[config.mk]
export PLATFORM = ihp-sg13g2
export DESIGN_NAME = cutoff_envelope
export DESIGN_NICKNAME = d
export VERILOG_FILES = /design/src/rtl/cutoff_envelope.sv
export SDC_FILE = /design/constraint.sdc
export NUM_CORES = 1
export LEC_CHECK = 0
export ABC_AREA = 1
export BUFFER_PORTS_ARGS = -buffer_cell sg13g2_buf_2
export CAP_MARGIN = 20
export CORE_AREA = 20 20 136 139
export CTS_BUF_LIST = sg13g2_buf_16
export DETAILED_ROUTE_END_ITERATION = 10
export DIE_AREA = 0 0 156 159
export PLACE_DENSITY = 0.72
export SETUP_SLACK_MARGIN = 0.15
export SYNTH_ARGS = -nofsm -noshare
export SYNTH_HDL_FRONTEND = slang
export SYNTH_SLANG_ARGS = --single-unit
[constraint.sdc]
create_clock -name clk -period 2.2 [get_ports clk]
set_input_delay 0.44 -clock clk [delete_from_list [all_inputs] [get_ports clk]]
set_output_delay 0.44 -clock clk [all_outputs]
set_load 0.01 [all_outputs]
[src/rtl/cutoff_envelope.sv]
// Attack/decay/sustain/release envelope that produces the alpha coefficient of a
// one-pole lowpass. All state advances only on sample_tick strobes.
module cutoff_envelope #(
  parameter int ALPHA_MIN = 16,
  parameter int ALPHA_MAX = 200,
  parameter int RATE_BITS = 16
) (
  input  logic                 clk,
  input  logic                 rst_n,
  input  logic                 sample_tick,
  input  logic                 gate,
  input  logic [RATE_BITS-1:0] attack_rate,
  input  logic [RATE_BITS-1:0] decay_rate,
  input  logic [RATE_BITS-1:0] release_rate,
  input  logic [7:0]           sustain,
  output logic signed [8:0]    alpha,
  output logic [2:0]           state,
  output logic                 done
);

  localparam logic [7:0] AMIN = 8'(ALPHA_MIN);
  localparam logic [7:0] AMAX = 8'(ALPHA_MAX);

  typedef enum logic [2:0] {
    IDLE    = 3'd0,
    ATTACK  = 3'd1,
    DECAY   = 3'd2,
    SUSTAIN = 3'd3,
    RELEASE = 3'd4
  } state_t;

  state_t               state_q, state_d;
  logic [7:0]           level_q, level_d;
  logic [RATE_BITS-1:0] presc_q, presc_d;
  logic                 gate_prev_q;
  logic                 armed_q;
  logic                 done_q, done_d;

  logic [RATE_BITS-1:0] active_rate;
  logic [RATE_BITS-1:0] presc_inc;
  logic [7:0]           sus_eff;
  logic [7:0]           lvl_up, lvl_dn;
  logic                 step, rise;

  function automatic logic [7:0] sat_inc(input logic [7:0] l);
    return (l >= AMAX) ? AMAX : l + 8'd1;
  endfunction

  function automatic logic [7:0] sat_dec(input logic [7:0] l);
    return (l <= AMIN) ? AMIN : l - 8'd1;
  endfunction

  function automatic logic [7:0] clamp_level(input logic [7:0] l);
    if (l < AMIN) return AMIN;
    if (l > AMAX) return AMAX;
    return l;
  endfunction

  // A rise only counts once gate has been seen low since reset, so a gate
  // still held high across a reset cannot restart the envelope.
  assign rise    = gate & ~gate_prev_q & armed_q;
  assign sus_eff = clamp_level(sustain);
  assign lvl_up  = sat_inc(level_q);
  assign lvl_dn  = sat_dec(level_q);

  always_comb begin
    case (state_q)
      ATTACK:  active_rate = attack_rate;
      DECAY:   active_rate = decay_rate;
      RELEASE: active_rate = release_rate;
      default: active_rate = '0;
    endcase
  end

  assign step      = (presc_q == active_rate);
  assign presc_inc = step ? '0 : presc_q + RATE_BITS'(1);

  always_comb begin
    state_d = state_q;
    level_d = level_q;
    presc_d = presc_q;
    done_d  = 1'b0;
    case (state_q)
      IDLE: begin
        level_d = AMIN;
        presc_d = '0;
        if (rise) state_d = ATTACK;
      end
      ATTACK: begin
        presc_d = presc_inc;
        if (step) level_d = lvl_up;
        if (!gate) state_d = RELEASE;
        else if (step && lvl_up == AMAX) state_d = DECAY;
      end
      DECAY: begin
        presc_d = presc_inc;
        if (!gate) begin
          if (step) level_d = lvl_dn;
          state_d = RELEASE;
        end else if (level_q <= sus_eff) begin
          level_d = sus_eff;
          state_d = SUSTAIN;
        end else if (step) begin
          if (lvl_dn <= sus_eff) begin
            level_d = sus_eff;
            state_d = SUSTAIN;
          end else begin
            level_d = lvl_dn;
          end
        end
      end
      SUSTAIN: begin
        presc_d = '0;
        level_d = sus_eff;
        if (!gate) state_d = RELEASE;
      end
      RELEASE: begin
        presc_d = presc_inc;
        if (rise) begin
          state_d = ATTACK;
        end else if (step) begin
          level_d = lvl_dn;
          if (lvl_dn <= AMIN) begin
            state_d = IDLE;
            done_d  = 1'b1;
          end
        end
      end
      default: begin
        state_d = IDLE;
        level_d = AMIN;
        presc_d = '0;
      end
    endcase
    if (state_d != state_q) presc_d = '0;
  end

  always_ff @(posedge clk or negedge rst_n) begin
    if (!rst_n) begin
      state_q     <= IDLE;
      level_q     <= AMIN;
      presc_q     <= '0;
      gate_prev_q <= 1'b0;
      armed_q     <= 1'b0;
      done_q      <= 1'b0;
    end else begin
      done_q <= sample_tick & done_d;
      if (sample_tick) begin
        state_q     <= state_d;
        level_q     <= level_d;
        presc_q     <= presc_d;
        gate_prev_q <= gate;
        if (!gate) armed_q <= 1'b1;
      end
    end
  end

  assign alpha = {1'b0, level_q};
  assign state = state_q;
  assign done  = done_q;

endmodule
[After elaboration in Yosys (flattened, before gate mapping)]
Cells that the tools add are included.
Storage, ports and cells
  input port bits: 60
  output and inout bits: 13
  register bits after elaboration: 30
Cells by class
  add/sub/neg operators: 3
  reduce and logical (&&, ||, !) cells: 5
  eq/ne operators: 10
  multiplexer cells: 37
  $lt $le $gt $ge: 7
  bitwise gates (word level): 5
Operators with widths (count)
  8-bit two-way mux: 13
  16-bit two-way mux: 3
  16-bit one-hot mux with 3 select lines: 1
  3-bit two-way mux: 11
  8-bit one-hot mux with 4 select lines: 1
  16-bit by 1-bit adder with 16-bit output, second input constant: 1
  16-bit equality test: 1
  8-bit by 5-bit <= comparator with 1-bit output, second input constant: 2
  8-bit <= comparator: 2
  3-bit one-hot mux with 5 select lines: 1
  8-bit by 1-bit adder with 8-bit output, second input constant: 1
  8-bit equality test, second input constant: 1
  8-bit greater-or-equal comparator, second input constant: 1
  8-bit greater-than comparator, second input constant: 1
  8-bit by 5-bit less-than comparator with 1-bit output, second input constant: 1
  8-bit by 1-bit subtractor with 8-bit output, second input constant: 1
  1-bit two-way mux: 7
  3-bit by 2-bit equality test with 1-bit output, second input constant: 2
  2-bit != test, second input constant: 2
  4-bit != test, second input constant: 1
  4-bit AND reduction: 1
  1-bit AND: 3
  3-bit by 1-bit equality test with 1-bit output, second input constant: 1
  3-bit equality test, second input constant: 1
  other kinds (6): 7

[Depth between registers and ports, before layout]
  depth in word-level cells: 13
  mapped depth: 23
  depth with buffers taken out: 21

[Worst setup path before layout]
No wires, ideal clock.
  kind: input -> register
  from: in sustain[6]
  to: reg presc_q[10]
  stages: 22
  buffers on the path: 3
  setup time: 0.126 ns
  data required time: 2.074 ns
  slack: 0.331 ns
  arrival: 1.744 ns
  cell sequence: inv_1 -> nand3_1 -> buf_2 -> o21ai_1 -> inv_1 -> nand2_1 -> o21ai_1 -> inv_1 -> nand2_1 -> nor2_2 -> nand2_1 -> nand2_1 -> nand2_2 -> nand2_2 -> nand2_1 -> nand2_2 -> nand2_2 -> nand2_2 -> nand3_1 -> buf_4 -> buf_8 -> a21oi_2
On the way
  cells in the longest elaborated chain, start to end: 13
  elaborated cells on any way between the ends: 17
RTL lines
  start: declaration: line 15  | input logic [7:0] sustain,
  8-bit greater-than comparator: line 55  | if (l > AMAX) return AMAX;
  1-bit two-way mux (2 in series): line 55
  8-bit two-way mux: line 56  | return l;
  8-bit two-way mux *: line 55
  8-bit <= comparator: line 104  | if (lvl_dn <= sus_eff) begin
  3-bit two-way mux: line 104
  3-bit two-way mux: line 103  | end else if (step) begin
  3-bit two-way mux *: line 100  | end else if (level_q <= sus_eff) begin
  3-bit two-way mux *: line 97  | if (!gate) begin
  3-bit one-hot mux with 5 select lines *: line 83  | case (state_q)
  3-bit != test *: line 135  | if (state_d != state_q) presc_d = '0;
  16-bit two-way mux *: line 135
  end signal: assignment: line 151  | presc_q <= presc_d;
  end: declaration: line 34  | logic [RATE_BITS-1:0] presc_q, presc_d;
Mark *: on every way between the ends. The rest lies on a longest branch, timed or not. The select of a mux whose other input is x is not followed.
A chain may end at the register's enable or synchronous reset.

[Final worst setup path]
  from: in sustain[5]
  to: reg presc_q[1]
Same word-level chain as after synthesis.

==> results.py <==
metrics = {
    "cts": {
        "clkSinkCount": 30,
        "numCtsBuffers": 9,
        "cts_buffer_depth": 2,
        "cts_max_level": 3,
        "cts-root-buf": "buf_16",
        "cts.clk_slew.worst_paths_ns": 0.02,
        "clk_latency_ns": 0.16,
        "cts_tree": "built",
    },
    "sta": {
        "drv_fanout": 0,
        "fin_crit_sh_pct": 93.6,
        "finalHoldViolations": 0,
        "worst_pin_slew_ns": 0.293,
        "max_slew_margin_pct": 88.3,
        "rsz0062_at_grt": "yes",
        "finalSetupViolCount": 0,
        "min_period_ns": 2.06,
        "fmax_ghz": 0.486,
        "slew_viol_final": 0,
        "tns_ns": 0,
        "finClkSkew_ns": 0.00264,
    },
    "grt": {
        "gr-usage-all-layers_pct": 7.83,
        "grt_antenna_before_repair": 0,
        "grt_pass1_wl_um": 22700,
        "grt_max_degree": 9,
        "grt_pass1_vias": 3610,
        "grt_overflow": 0,
    },
    "power_and_ir_drop": {
        "p_switching_mw": 1.21,
        "p_leak_nw": 388,
        "p_seq_share_pct": 28.7,
        "peakVddDrop_uv": 33500,
        "combPwrFrac_pct": 46.8,
        "swShare_pct": 37.1,
        "cell_internal_pwr_mw": 2.05,
        "powerDensity_nw_per_um2": 429,
        "clockPowerShare_pct": 24.5,
    },
    "place": {
        "postPlaceCellArea_um2": 6540,
        "place.detailed.hpwl_um": 11700,
        "place_congestion": 0.486,
        "port_buffers": 71,
    },
    "setup_path": {
        "endpoint_kind": "flip-flop",
        "critPathMaxFanout": 8,
        "startpoint_type": "input port",
        "r2r_start": "state[1]$_DFFE_PN0P_",
        "cp.required_ns": 2.23,
        "worstSetupPathType": "input port to flip-flop",
        "rr_worst_depth": 18,
        "worst-r2r-setup-slack_ns": 0.17,
        "r2r_end": "presc_q[1]$_DFFE_PN0P_",
        "worstPathArrival_ns": 2.09,
    },
    "layout": {
        "num_antenna_cells": 0,
        "synthToLayoutAreaGrowth_pct": 28.0,
        "mostFrequentLayoutCell": "nand2_1",
        "design_area_um2": 7590,
        "fill_cells": 778,
        "layout-drive-gt1-share_pct": 28.0,
        "layout_common_cells": "nand2_1 (117), buf_2 (77), buf_1 (67), inv_1 (48), nor2_1 (46)",
        "fin_nets": 725,
    },
    "synthesis": {
        "postSynthCellCount": 522,
        "syn_area_um2": 5930,
        "ys_seq_elements": 30,
        "ys_seq_area_share_pct": 24.8,
        "yosys_warnings": 1,
        "synth_ff_type": "dfrbpq_1",
        "avgSynthCellArea_um2": 11.4,
        "ys_types": 31,
        "synth_fp_nets": 582,
    },
    "route": {
        "wl_um": 15200,
        "first_iter_violations": 263,
        "wl_per_cell_um": 22.9,
        "drc_errors": 0,
        "dr.pass1.iters": 4,
        "ant_nets": 0,
        "avgViaCountPerCell": 5.75,
        "vias": 3824,
    },
    "die": {
        "io_pins": 73,
        "die_area_um2": 24800,
        "tapCellCount": 0,
        "die_h_um": 159,
        "die_w_um": 156,
        "coreArea_um2": 13100,
        "rows": 30,
        "initial_utilization_pct": 45.2,
    },
    "worst_hold_path": {
        "hold_depth": 2,
        "holdCritStartpoint": "armed_q$_DFFE_PN0P_",
        "hold_end": "armed_q$_DFFE_PN0P_",
        "min_path_type": "flip-flop to flip-flop",
    },
    "flow_run": {
        "max_cap_violations": 0,
    },
    "status": {
        "run_status": "complete, no violations",
    },
}
## cell usage after synthesis (2+ instances only)
master	instances	area [µm²]
a21oi_1	32	290
a21oi_2	11	160
a221oi_1	3	43.5
a22oi_1	5	54.2
and2_1	2	18.1
and3_1	2	25.4
buf_1	3	21.8
buf_2	3	27.2
buf_4	11	160
buf_8	5	118
dfrbpq_1	30	1470
inv_1	51	278
inv_2	5	36.3
inv_4	3	32.7
nand2_1	130	943
nand2_2	22	240
nand2b_1	10	90.7
nand2b_2	2	29.0
nand3_1	38	345
nand4_1	7	76.2
nor2_1	48	348
nor2_2	5	54.4
nor2b_1	2	18.1
nor3_1	10	90.7
nor3_2	5	81.6
nor4_1	6	65.3
o21ai_1	39	354
xnor2_1	29	421
## final cells by class
class | count | area (µm²) | area share (%)
multi-input cells | 409 | 3870 | 51.1
flip-flops and latches | 30 | 1480 | 19.6
repair buffers | 155 | 1440 | 19.0
clock buffers | 9 | 408 | 5.38
inverters | 59 | 363 | 4.78
clock inverters | 2 | 10.9 | 0.144
tie cells | 1 | 7.26 | 0.0957
## logic make-up after synthesis
logic type	after synthesis	share of synthesized area [%]
buffers and inverters	82	11.6
other	1	0.122
DFF	30	24.8
and+or+nand+nor	289	40.9
xor gates and xnor gates	30	7.35
AOI/OAI and AO/OA	90	15.2
## through the flow
stage | setup WS (ns) | instances | hold WS, ns | power [mW] | util, %
final | 0.140 | 665 | 0.287 | 3.26 | 57.8
after floorplan | 0.331 | 522 | 0.262 | 1.87 | -
after global placement | 0.0697 | 607 | 0.280 | 2.15 | 49.9
after CTS | 0.165 | 626 | 0.289 | 2.99 | 53.7
after detailed placement | 0.0206 | 607 | 0.282 | 2.17 | 49.9
after global routing | 0.0117 | 665 | 0.330 | 3.44 | 57.8
## how the worst max path moves through the flow
stage	start	cells past startpoint	slack (ns)	end
global placement	state[1]$_DFFE_PN0P_	18	0.07	level_q[6]$_DFFE_PN0P_
finish	sustain[5]	22	0.14	presc_q[1]$_DFFE_PN0P_
global route	sustain[5]	20	0.01	presc_q[6]$_DFFE_PN0P_
CTS	state[0]$_DFFE_PN0P_	19	0.16	level_q[6]$_DFFE_PN0P_
floorplan	sustain[6]	22	0.33	presc_q[10]$_DFFE_PN0P_
detailed placement	sustain[2]	23	0.02	presc_q[3]$_DFFE_PN0P_
## layer usage
metal   global-route usage, %  up-vias  wire length [µm]
Metal5                      0        -                 0
Metal4                      0        0               723
Metal3                   12.1      123              6190
Metal2                   20.1     1709              8290
Metal1                      -     1992                 -
## state kept, by name, summed over array words and instances (netlist names)
name,count
armed_q,1
done,1
gate_prev_q,1
level_q,8
presc_q,16
state,3
## worst max-delay path, cell delays in order
cell	delay (ns)
buf_2	0.07
nor2_2	0.08
nand3_1	0.09
buf_4	0.11
o21ai_1	0.06
inv_1	0.09
nand2_1	0.07
o21ai_1	0.08
inv_1	0.05
nand2_2	0.05
nor2_2	0.08
nand2_2	0.06
nand2_2	0.04
nand2_2	0.07
nand2_2	0.04
nand2_2	0.06
nand2_2	0.04
nand2_2	0.06
nand2_2	0.03
nand3_1	0.20
buf_8	0.16
a21oi_1	0.07
## power groups by stage
stage	Sequential, mW	Combinational, mW	Clock, mW
floorplan	0.908	0.962	0
global placement	0.935	1.22	0
detailed placement	0.936	1.23	0
CTS	0.931	1.26	0.807
global route	0.944	1.66	0.828
finish	0.935	1.52	0.797
## timing repair
action,4_1_cts,5_1_grt
pin swaps,3,22
hold buffers,0,0
endpoints found under the setup margin,22,25
endpoints found under the hold margin,0,0
setup buffers,8,39
gates resized for setup,0,52
No activity file was read; power rests on OpenSTA's default activity.
